**src/rtl/disp_host_writer.sv**
```systemverilog
// Host-side writer for the display adaptor: fills two ping-pong video buffers from
// a valid/ready pixel stream and marks a buffer full once a whole frame has landed.
module disp_host_writer #(
    parameter int PIX_PER_LINE = 10,
    parameter int LINES        = 10,
    parameter int DATA_W       = 12
) (
    input  logic              clock,
    input  logic              reset,
    input  logic              CSHost,
    input  logic              HostValid,
    input  logic [DATA_W-1:0] HostData,
    output logic              HostReady,
    input  logic [1:0]        BufRelease,
    output logic [1:0]        BufFull,
    output logic              WEOut,
    output logic              WSel,
    output logic [3:0]        WAddrL,
    output logic [3:0]        WAddrP,
    output logic [DATA_W-1:0] WData,
    output logic              FrameDone
);
    localparam logic [3:0] PIX_LAST  = 4'(PIX_PER_LINE - 1);
    localparam logic [3:0] LINE_LAST = 4'(LINES - 1);

    typedef enum logic [1:0] {IDLE, WAIT_BUF, WRITE, COMMIT} state_t;

    state_t            state_q, state_d;
    logic              wptr_q, wptr_d;
    logic [3:0]        pix_q, pix_d;
    logic [3:0]        line_q, line_d;
    logic [1:0]        full_q, full_d;
    logic              we_q, we_d;
    logic              wsel_q, wsel_d;
    logic [3:0]        addrl_q, addrl_d;
    logic [3:0]        addrp_q, addrp_d;
    logic [DATA_W-1:0] wdata_q, wdata_d;
    logic              done_q, done_d;
    logic              accept;

    assign HostReady = (state_q == WRITE) && CSHost;
    assign accept    = HostReady && HostValid;

    always_ff @(posedge clock or posedge reset) begin
        if (reset) begin
            state_q <= IDLE;
            wptr_q  <= 1'b0;
            pix_q   <= '0;
            line_q  <= '0;
            full_q  <= '0;
            we_q    <= 1'b0;
            wsel_q  <= 1'b0;
            addrl_q <= '0;
            addrp_q <= '0;
            wdata_q <= '0;
            done_q  <= 1'b0;
        end else begin
            state_q <= state_d;
            wptr_q  <= wptr_d;
            pix_q   <= pix_d;
            line_q  <= line_d;
            full_q  <= full_d;
            we_q    <= we_d;
            wsel_q  <= wsel_d;
            addrl_q <= addrl_d;
            addrp_q <= addrp_d;
            wdata_q <= wdata_d;
            done_q  <= done_d;
        end
    end

    always_comb begin
        state_d = state_q;
        wptr_d  = wptr_q;
        pix_d   = pix_q;
        line_d  = line_q;
        full_d  = full_q & ~BufRelease;
        we_d    = 1'b0;
        wsel_d  = wsel_q;
        addrl_d = addrl_q;
        addrp_d = addrp_q;
        wdata_d = wdata_q;
        done_d  = 1'b0;
        unique case (state_q)
            IDLE: begin
                if (CSHost) state_d = WAIT_BUF;
            end
            WAIT_BUF: begin
                if (!CSHost)               state_d = IDLE;
                else if (!full_q[wptr_q])  state_d = WRITE;
            end
            WRITE: begin
                if (accept) begin
                    we_d    = 1'b1;
                    wsel_d  = wptr_q;
                    addrl_d = line_q;
                    addrp_d = pix_q;
                    wdata_d = HostData;
                    if (pix_q == PIX_LAST) begin
                        pix_d = '0;
                        if (line_q == LINE_LAST) begin
                            line_d  = '0;
                            state_d = COMMIT;
                        end else begin
                            line_d = line_q + 4'd1;
                        end
                    end else begin
                        pix_d = pix_q + 4'd1;
                    end
                end
            end
            COMMIT: begin
                // Applied after the release mask so a same-cycle release cannot clear it.
                full_d[wptr_q] = 1'b1;
                done_d  = 1'b1;
                wptr_d  = ~wptr_q;
                pix_d   = '0;
                line_d  = '0;
                state_d = CSHost ? WAIT_BUF : IDLE;
            end
            default: state_d = IDLE;
        endcase
    end

    assign BufFull   = full_q;
    assign WEOut     = we_q;
    assign WSel      = wsel_q;
    assign WAddrL    = addrl_q;
    assign WAddrP    = addrp_q;
    assign WData     = wdata_q;
    assign FrameDone = done_q;

endmodule

```
**config.mk**
```make
export PLATFORM = ihp-sg13g2
export DESIGN_NAME = disp_host_writer
export DESIGN_NICKNAME = d
export VERILOG_FILES = /design/src/rtl/disp_host_writer.sv
export SDC_FILE = /design/constraint.sdc
export NUM_CORES = 1
export LEC_CHECK = 0
export BUFFER_PORTS_ARGS = -buffer_cell sg13g2_buf_2
export CAP_MARGIN = 20
export CORE_MARGIN = 30
export CORE_UTILIZATION = 45
export CTS_CLUSTER_DIAMETER = 120
export DETAILED_ROUTE_END_ITERATION = 10
export PLACE_DENSITY = 0.71
export SLEW_MARGIN = 20
export SYNTH_ARGS = -nofsm -noshare
export SYNTH_HDL_FRONTEND = slang
export SYNTH_SLANG_ARGS = --single-unit
```
**constraint.sdc**
```tcl
create_clock -name clock -period 1.3 [get_ports clock]
set_input_delay 0.195 -clock clock [delete_from_list [all_inputs] [get_ports clock]]
set_output_delay 0.195 -clock clock [all_outputs]
set_load 0.02 [all_outputs]
```
After elaboration in Yosys (flattened, before gate mapping) --
Cells that the tools add are included.
Operators by class: bitwise gates (word level) 4, muxes and demuxes 23, eq/ne operators 10, add/sub/neg operators 2, order comparisons 2, reductions and logical operators 9
Operators with widths (count):
- $mux 4 | 5
- $pmux 4 s2 | 2
- $mux 2 | 7
- $add 4x1->4 const B | 2
- $eq 4x4->1 const B | 2
- $pmux 2 s4 | 1
- $mux 1 | 7
- $reduce_and 5->1 | 1
- $eq 2x2->1 const B | 2
- $ne 2x1->1 const B | 2
- $ne 2x2->1 const B | 2
- $reduce_and 2->1 | 2
- $logic_and 1x1->1 | 3
- $ne 3x3->1 const B | 1
- $reduce_and 3->1 | 1
- $and 2x2->2 | 1
- $eq 2x1->1 const B | 1
- $logic_not 2->1 | 1
- $lt 1x2->1 const B | 1
- $not 2->2 | 1
- $or 2x2->2 | 1
- $reduce_bool 2->1 | 1
- $demux 1 s1 | 1
- $ge 1x1->1 const B | 1
- $not 1->1 | 1
Word-level totals: register bits 36, output and inout port bits 26

Logic depth before layout (Yosys ltp) --
Gate-level depths: netlist of the first run.
depth after elaboration 6, mapped depth 6, depth with buffers taken out 4

Worst setup path after synthesis of the first run --
OpenSTA, ideal clock, no wires.
kind flip-flop to flip-flop, start reg state_q[1], end reg addrl_q[3] (netlist: WAddrL[3]), stages on the path, launching flop included 6, arrival time 792 ps, setup time 122 ps, period minus slack after synthesis 914 ps, setup slack 386 ps, cell sequence dfrbpq_1 buf_16 nand2b_2 nor2_2 buf_8 mux2_1
Between the ends: cells in the longest elaborated chain, start to end 4
RTL lines:
- start, declared | line 28 | state_t state_q, state_d;
- start signal, assigned | line 58 | state_q <= state_d;
- $eq 2x2->1 * | line 41, 84
- $logic_and 1x1->1 | line 41 | assign HostReady = (state_q == WRITE) && CSHost;
- $logic_and 1x1->1 | line 42 | assign accept = HostReady && HostValid;
- $reduce_and 2->1 (no line) *
- end signal, assigned | line 65 | addrl_q <= addrl_d;
- end, declared | line 35 | logic [3:0] addrl_q, addrl_d;
Mark *: on every way between the ends. The rest lies on a longest branch, timed or not. A chain may end at the register's enable or synchronous reset.

Final worst setup path of the first run --
start reg state_q[1], end out HostReady
Between the ends: cells in the longest elaborated chain, start to end 2
RTL lines:
- $eq 2x2->1 | line 41
- $logic_and 1x1->1 | line 41
- end, declared | line 13 | output logic HostReady,
Every way passes these cells.

==> flow_summary_export.csv, run 1 <==
group,metric,value,unit
outcome,status,"finished, final reports clean",
place,hpwl,4.40,mm
die,die-area,0.0195,mm2
clocking,cts_hold_buffers,0,
logic_synthesis,synth_top_cell_by_area,"dfrbpq_1",
global_route,antenna_found_initial,0,
routing,wl_metal2,3.43,mm
place,globalplace.congestion,0.492,
critical_path,critPathLaunchType,"flip-flop",
final_layout,nets,203,
sta,clock_skew,0.00264,ns
critical_path,critical_path_arrival,0.87,ns
critical_path,critPathMaxFanout,8,
routing,vias,1064,
critical_path,crit_path_end_kind,"output pin",
final_layout,final_cell_mix,"44 x buf_2, 36 x dfrbpq_1, 22 x mux2_1",
sta,tightestPinTransition,0.261,ns
sta,slew-limit-headroom,0.896,
pwr,power.density,1020,mW/mm2
logic_synthesis,seq_area_frac_synth,0.620,
die,ios,44,
sta,period_needed,1.06,ns
global_route,grt_pass1_vias,1108,
clocking,post_cts_resize_count,0,
logic_synthesis,synth_seq_cells,36,
sta,drv_fanout,0,
die,die-width,140,um
global_route,grt_max_degree,9,
logic_synthesis,syn_area_per_cell,23.3,um2
routing,wl_metal3,1.92,mm
clocking,clk_latency,0.21,ns
pwr,max-vdd-ir-drop,11.0,mV
die,die_h,140,um
final_layout,finalNonFillerCells,187,
clocking,cts_setup_buffers,0,
place,placed_cells,174,
pwr,p_leak,181,nW
routing,drt_iter0_drc,56,
sta,holdWs,0.163,ns
sta,max_freq,941,MHz
global_route,grt_pass1_wl,8.13,mm
die,core,0.00599,mm2
clocking,clock_sinks,36,
sta,hold_viol_final,0,
sta,rsz0062_at_grt,"false",
clocking,clkSlewWorstSetupHoldPaths,0.04,ns
routing,avgViaCountPerCell,5.69,
clocking,clockBufferDepth,2,
routing,first_pass_iters,4,
worst_hold_path,hold_path_class,"input port to flip-flop",
logic_synthesis,netlist_area,0.00284,mm2
place,port_buffers,43,
die,taps,0,
global_route,grt.overflow.total,0,
critical_path,path_class,"flip-flop to output pin",
die,initial_core_util,0.475,
logic_synthesis,yosysTopAreaCellShare,0.620,
final_layout,n_antenna_cell,0,
job,drv_cap,0,
logic_synthesis,ys.flop_type,"dfrbpq_1",
clocking,root_buffer,"buf_4",
routing,ant_nets,0,
logic_synthesis,synthCells,122,
final_layout,fillers,321,
final_layout,final_common_cell,"buf_2",
routing,drt_wl_total,5.41,mm
logic_synthesis,synthTopCellsByArea,"dfrbpq_1 62%, mux2_1 14%, o21ai_1 2.6%",
critical_path,r2r_slack,0.28,ns
final_layout,area_delta_synth_final,19.5,%
routing,drc,0,
clocking,htreeDepth,3,
sta,drv_slew,0,
routing,wl_metal4,68,um
global_route,grt_util_all_layers,0.0397,
clocking,tritoncts,"done",
final_layout,drive_above_1_share,0.310,
die,core.rowCount,20,
critical_path,worstPathRequired,1.11,ns
routing,wl_per_cell,28.9,um
sta,finalSetupTns,0,ns
sta,finalSetupViolations,0,
logic_synthesis,ys.warnings.count,1,
clocking,cts_buffers,9,
sta,post-route-period-util,0.817,
logic_synthesis,synth.net_count,140,
logic_synthesis,synth_cell_types,25,
==> cell usage after synthesis, types with 3 or more instances <==
master	count
a21oi_1	3
inv_1	7
nor4_1	3
dfrbpq_1	36
xnor2_1	4
nand2b_1	4
a21o_1	5
nor3_1	4
mux2_1	22
nor2_1	3
nand2_1	5
o21ai_1	8
==> routing by layer <==
layer,global-route usage,share of wire,vias to the layer above
Metal4,0,0.013,0
Metal5,0,0,-
Metal2,0.115,0.63,464
Metal1,-,-,586
Metal3,0.0513,0.35,14
==> path summary, 6_finish.rpt <==
check / from / to / cells after the start
max: state_q[1]$_DFFE_PP0P_ / HostReady / 3
min: BufRelease[1] / BufFull[1]$_DFF_PP0_ / 3
max reg2reg: pix_q[3]$_DFFE_PP0P_ / line_q[2]$_DFFE_PP0P_ / 4
min reg2reg: BufFull[0]$_DFF_PP0_ / BufFull[0]$_DFF_PP0_ / 2
max in group asynchronous: reset / line_q[0]$_DFFE_PP0P_ / 4
min in group asynchronous: reset / WData[8]$_DFFE_PP0P_ / 2
==> logic make-up after synthesis <==
group / synth area share
buf+inv: 0.0459
xor+xnor: 0.0255
flops: 0.620
compound gates: 0.0612
simple gates: 0.107
mux: 0.140
==> state kept, by name, indices dropped and copies added (netlist names), 2 cells and up <==
register	cells
line_q	4
WAddrL	4
BufFull	2
pix_q	4
WData	12
state_q	2
WAddrP	4
==> final cells by class <==
cell class              count  area [um2]  share of cell area
repair buffers             55         495               0.146
clock inverters             4        21.8             0.00640
inverters                   7        38.1              0.0112
flip-flops and latches     36        1760               0.519
clock buffers               9         131              0.0384
multi-input cells          76         951               0.280
==> per-stage QoR <==
stage,cell area [um2],power [mW],utilization,setup WS [ns]
detailed placement,3250,3.01,0.542,0.235
CTS,3400,3.52,0.568,0.228
global route,3400,3.63,0.568,0.147
global placement,3250,2.98,0.542,0.286
floorplan,2840,2.70,-,0.272
finish,3400,3.46,0.568,0.237
==> critical path, cell delays in order (launching register included) <==
cell and delay [ns]:
dfrbpq_1 0.26, nor2b_1 0.18, and2_1 0.12, buf_2 0.10
==> report_power, final <==
group | switching [mW] | internal [mW]
sequential | 0.160 | 1.99
clock | 0.240 | 0.262
combinational | 0.407 | 0.402
total | 0.808 | 2.66
(Power assumes the default switching activity.)
==> run 2, diff against run 1 <==
==> constraint.sdc (replaced) <==
create_clock -name clock -period 1 [get_ports clock]
set_input_delay 0.15 -clock clock [delete_from_list [all_inputs] [get_ports clock]]
set_output_delay 0.15 -clock clock [all_outputs]
set_load 0.02 [all_outputs]
==> flow_summary_export.csv, run 2 (synthesis results as in run 1) <==
group,metric,value,unit
critical_path,crit-reg2reg-launch,"line_q[0]$_DFFE_PP0P_",
pwr,comb_power_share,0.253,
die,taps,0,
place,globalplace.congestion,0.493,
critical_path,worstPathRequired,1.09,ns
routing,wl_per_cell,27.3,um
place,port_buffers,43,
final_layout,final_common_cell,"buf_2",
sta,slew-limit-headroom,0.928,
global_route,grt_util_all_layers,0.0394,
routing,wl_metal2,3.32,mm
routing,drt_wl_total,5.33,mm
die,ios,44,
final_layout,finalNonFillerCells,195,
pwr,power_switching_share,0.234,
die,die_h,140,um
critical_path,critPathMaxFanout,5,
global_route,grt_max_degree,9,
critical_path,crit_path_end_kind,"flip-flop",
pwr,power.density,1290,mW/mm2
sta,finalSetupViolations,0,
clocking,cts_buffers,9,
routing,wl_metal3,1.89,mm
sta,hold_viol_final,0,
place,hpwl,4.41,mm
pwr,seqPwrFrac,0.603,
place,placed_area,0.00337,mm2
critical_path,r2r_slack,0.08,ns
clocking,clock_sinks,36,
clocking,clockBufferDepth,2,
final_layout,fillers,316,
final_layout,final_cell_area,0.00353,mm2
sta,rsz0062_at_grt,"false",
critical_path,worstRegToRegCells,5,
die,core,0.00599,mm2
critical_path,critical_path_arrival,1.01,ns
routing,avgViaCountPerCell,5.48,
routing,ant_nets,0,
critical_path,path_class,"flip-flop to flip-flop",
worst_hold_path,worstHoldStart,"CSHost",
place,placed_cells,181,
pwr,p_clk_frac,0.144,
pwr,internal_power,3.50,mW
worst_hold_path,min_path_cells,3,
routing,drt_iter0_drc,44,
global_route,antenna_found_initial,0,
pwr,p_leak,175,nW
final_layout,multi_input_area,954,um2
sta,finalSetupTns,0,ns
global_route,grt_pass1_wl,8.06,mm
final_layout,drive_above_1_share,0.338,
routing,drc,0,
die,die-width,140,um
final_layout,n_antenna_cell,0,
final_layout,regArea,0.00177,mm2
clocking,clkSlewWorstSetupHoldPaths,0.04,ns
sta,tightestPinTransition,0.182,ns
global_route,grt.overflow.total,0,
clocking,clk_latency,0.21,ns
clocking,tritoncts,"done",
pwr,p_total,4.57,mW
critical_path,critPathLaunchType,"flip-flop",
job,drv_cap,0,
pwr,max-vdd-ir-drop,7.22,mV
sta,drv_fanout,0,
die,initial_core_util,0.475,
sta,clock_skew,0.00393,ns
pwr,power_switching,1.07,mW
final_layout,largest_reg_flops,12,
clocking,htreeDepth,3,
sta,period_needed,0.921,ns
sta,post-route-period-util,0.921,
sta,max_freq,1090,MHz
critical_path,r2r-end,"line_q[1]$_DFFE_PP0P_",
die,die-area,0.0195,mm2
worst_hold_path,min_to,"state_q[0]$_DFFE_PP0P_",
clocking,root_buffer,"buf_4",
sta,drv_slew,0,
final_layout,nets,211,
final_layout,area_delta_synth_final,24.2,%
global_route,grt_pass1_vias,1161,
routing,vias,1068,
outcome,status,"finished, final reports clean",
routing,first_pass_iters,4,
final_layout,final_cell_mix,"46 x buf_2, 35 x dfrbpq_1, 22 x mux2_1",
die,core.rowCount,20,
routing,wl_metal4,120,um
clocking,cts_hold_buffers,0,
worst_hold_path,hold_path_class,"input port to flip-flop",
run 2: cell types whose count changed in the layout (fill, tap and decap cells not counted), sizes merged:
cell  before  now
buf       64   72
run 2: worst max-delay path by stage:
stage                                      start                    end  slack (ns)  depth (start not counted)
after floorplan                            reset   BufFull[0]$_DFF_PP0_        0.02                          1
after global placement                    CSHost  line_q[3]$_DFFE_PP0P_        0.09                          5
after detailed placement  state_q[1]$_DFFE_PP0P_  line_q[3]$_DFFE_PP0P_        0.04                          4
after CTS                 state_q[1]$_DFFE_PP0P_  line_q[3]$_DFFE_PP0P_        0.03                          4
after global routing       line_q[0]$_DFFE_PP0P_  line_q[3]$_DFFE_PP0P_       0.004                          4
final                      line_q[0]$_DFFE_PP0P_  line_q[1]$_DFFE_PP0P_        0.08                          5
run 2: power by group through the flow:
stage	Sequential (mW)	Combinational [mW]	Clock, mW
2_1_floorplan	2.98	0.526	0
6_report	2.75	1.15	0.657
3_5_place_dp	2.78	1.17	0
5_1_grt	2.80	1.25	0.725
3_3_place_gp	2.77	1.15	0
4_1_cts	2.76	1.18	0.679
run 2: stage by stage:
stage                     setup slack (ns)  utilization  hold WS, ns
final                               0.0791        0.590        0.119
after global placement              0.0871        0.562        0.293
after detailed placement            0.0393        0.562        0.310
after global routing               0.00420        0.590       0.0902
after CTS                           0.0262        0.588        0.106
after floorplan                     0.0169            -        0.236
run 2: what timing repair did:
item                                    4_1_cts  5_1_grt
cloned                                        0        0
setup buffers                                 0        1
pin swaps                                     0        1
gates resized for setup                       1        2
endpoints found under the setup margin        1        3
run 2: cell type report:
type / instances / area share
clock buffers: 9 / 0.0370
clock inverters: 4 / 0.00616
inverters: 7 / 0.0108
multi-input cells: 76 / 0.270
flip-flops and latches: 36 / 0.500
repair buffers: 63 / 0.176
run 2: per-layer routing:
metal,GRT usage,up-vias,share of wire
Metal1,-,597,-
Metal3,0.0511,15,0.35
Metal4,0,0,0.023
Metal5,0,-,0
Metal2,0.114,456,0.62
run 2: critical path, stage by stage, from the launching register on:
cell and delay [ns]:
dfrbpq_1 0.22, nand4_1 0.19, buf_1 0.11, nor3_1 0.10, xnor2_1 0.12, a21oi_1 0.05
==> run 3, diff against run 2 <==
--- a/config.mk
+++ b/config.mk
@@ -11,7 +11,7 @@
 export CORE_UTILIZATION = 45
 export CTS_CLUSTER_DIAMETER = 120
 export DETAILED_ROUTE_END_ITERATION = 10
-export PLACE_DENSITY = 0.71
+export PLACE_DENSITY = 0.83
 export SLEW_MARGIN = 20
 export SYNTH_ARGS = -nofsm -noshare
 export SYNTH_HDL_FRONTEND = slang
==> flow_summary_export.csv, run 3 (synthesis results as in run 1) <==
group,metric,value,unit
critical_path,crit_path_end_kind,"output pin",
sta,drv_fanout,0,
final_layout,drive_above_1_share,0.327,
sta,period_needed,0.973,ns
global_route,antenna_found_initial,0,
sta,post-route-period-util,0.973,
place,port_buffers,43,
final_layout,nets,212,
critical_path,worstRegToRegCells,4,
sta,finalSetupViolations,0,
worst_hold_path,min_path_cells,2,
critical_path,critPathMaxFanout,4,
pwr,power.density,1320,mW/mm2
final_layout,fillers,311,
global_route,grt_util_all_layers,0.0408,
place,hpwl,4.63,mm
global_route,grt_pass1_vias,1196,
job,drv_cap,0,
critical_path,critical_path_arrival,0.82,ns
place,globalplace.congestion,0.512,
sta,holdWs,0.125,ns
pwr,p_leak,177,nW
worst_hold_path,hold_path_class,"input port to flip-flop",
global_route,grt_pass1_wl,8.61,mm
pwr,p_total,4.66,mW
pwr,max-vdd-ir-drop,4.92,mV
sta,max_freq,1030,MHz
sta,clock_skew,0.00374,ns
final_layout,multi_input_area,954,um2
routing,drt_iter0_drc,43,
critical_path,r2r_slack,0.05,ns
outcome,status,"finished, final reports clean",
sta,slew-limit-headroom,0.903,
routing,first_pass_iters,4,
clocking,clk_latency,0.21,ns
final_layout,largest_reg_flops,12,
die,taps,0,
critical_path,r2r-end,"WData[5]$_DFFE_PP0P_",
global_route,grt_max_degree,9,
final_layout,final_cell_mix,"43 x buf_2, 35 x dfrbpq_1, 22 x mux2_1",
sta,rsz0062_at_grt,"true",
routing,drc,0,
die,core.rowCount,20,
routing,vias,1106,
sta,tightestPinTransition,0.243,ns
clocking,tritoncts,"done",
sta,drv_slew,0,
final_layout,area_delta_synth_final,24.2,%
critical_path,worstPathRequired,0.85,ns
clocking,clkSlewWorstSetupHoldPaths,0.04,ns
final_layout,final_common_cell,"buf_2",
routing,drt_wl_total,5.67,mm
critical_path,path_class,"flip-flop to output pin",
routing,wl_per_cell,28.9,um
clocking,clockBufferDepth,2,
routing,ant_nets,0,
die,die-width,140,um
die,ios,44,
clocking,root_buffer,"buf_4",
die,core,0.00599,mm2
die,die-area,0.0195,mm2
final_layout,n_antenna_cell,0,
critical_path,critPathLaunchType,"flip-flop",
clocking,cts_buffers,9,
worst_hold_path,worstHoldStart,"HostData[6]",
final_layout,regArea,0.00177,mm2
critical_path,crit-reg2reg-launch,"state_q[0]$_DFFE_PP0P_",
sta,hold_viol_final,0,
die,initial_core_util,0.475,
die,die_h,140,um
clocking,htreeDepth,3,
clocking,clock_sinks,36,
routing,avgViaCountPerCell,5.64,
worst_hold_path,min_to,"WData[6]$_DFFE_PP0P_",
global_route,grt.overflow.total,0,
## run 3: layout make-up
| type | instances | share of cell area |
|---|---|---|
| Multi-Input combinational cell | 76 | 0.270 |
| Clock buffer | 9 | 0.0370 |
| Clock inverter | 4 | 0.00616 |
| Sequential cell | 36 | 0.500 |
| Timing Repair Buffer | 64 | 0.176 |
| Inverter | 7 | 0.0108 |
## run 3: worst max path at each step
stage,cells past startpoint,from,end
2_1_floorplan,1,reset,BufFull[0]$_DFF_PP0_
3_3_place_gp,5,CSHost,WData[4]$_DFFE_PP0P_
3_5_place_dp,5,CSHost,WData[5]$_DFFE_PP0P_
4_1_cts,4,state_q[1]$_DFFE_PP0P_,HostReady
5_1_grt,4,state_q[1]$_DFFE_PP0P_,HostReady
6_report,4,state_q[1]$_DFFE_PP0P_,HostReady
## run 3: per-layer routing
metal	vias up	GRT usage	wire (um)
Metal5	-	0	0
Metal4	0	0	13
Metal3	7	0.0544	2050
Metal2	496	0.116	3600
Metal1	603	-	-
## run 3: where the power goes
part | total [mW] | internal (mW) | switching (mW)
clock network | 0.662 | 0.341 | 0.321
registers | 2.77 | 2.59 | 0.177
logic | 1.23 | 0.603 | 0.625
total | 4.66 | 3.54 | 1.12
## run 3: metrics by stage
stage | instance area, um2 | setup TNS, ns | setup slack (ns) | utilization | std cells
2_1_floorplan | 2840 | 0 | 0.0169 | - | 122
3_3_place_gp | 3320 | 0 | 0.0760 | 0.555 | 180
3_5_place_dp | 3320 | 0 | 0.0387 | 0.555 | 180
4_1_cts | 3500 | 0 | 0.0119 | 0.585 | 194
5_1_grt | 3530 | -0.0260 | -0.0260 | 0.590 | 196
6_report | 3530 | 0 | 0.0275 | 0.590 | 196
## run 3: what timing repair did
item | in CTS | in global routing
setup buffers | 1 | 2
hold buffers | 0 | 0
pin swaps | 0 | 1
gates resized for setup | 4 | 1
endpoints found under the setup margin | 1 | 1
## run 3: worst max-delay path, stage by stage, from the launching register on
cell      delay [ns]
dfrbpq_2        0.22
buf_8           0.08
nor2b_2         0.11
and2_1          0.12
buf_8           0.08
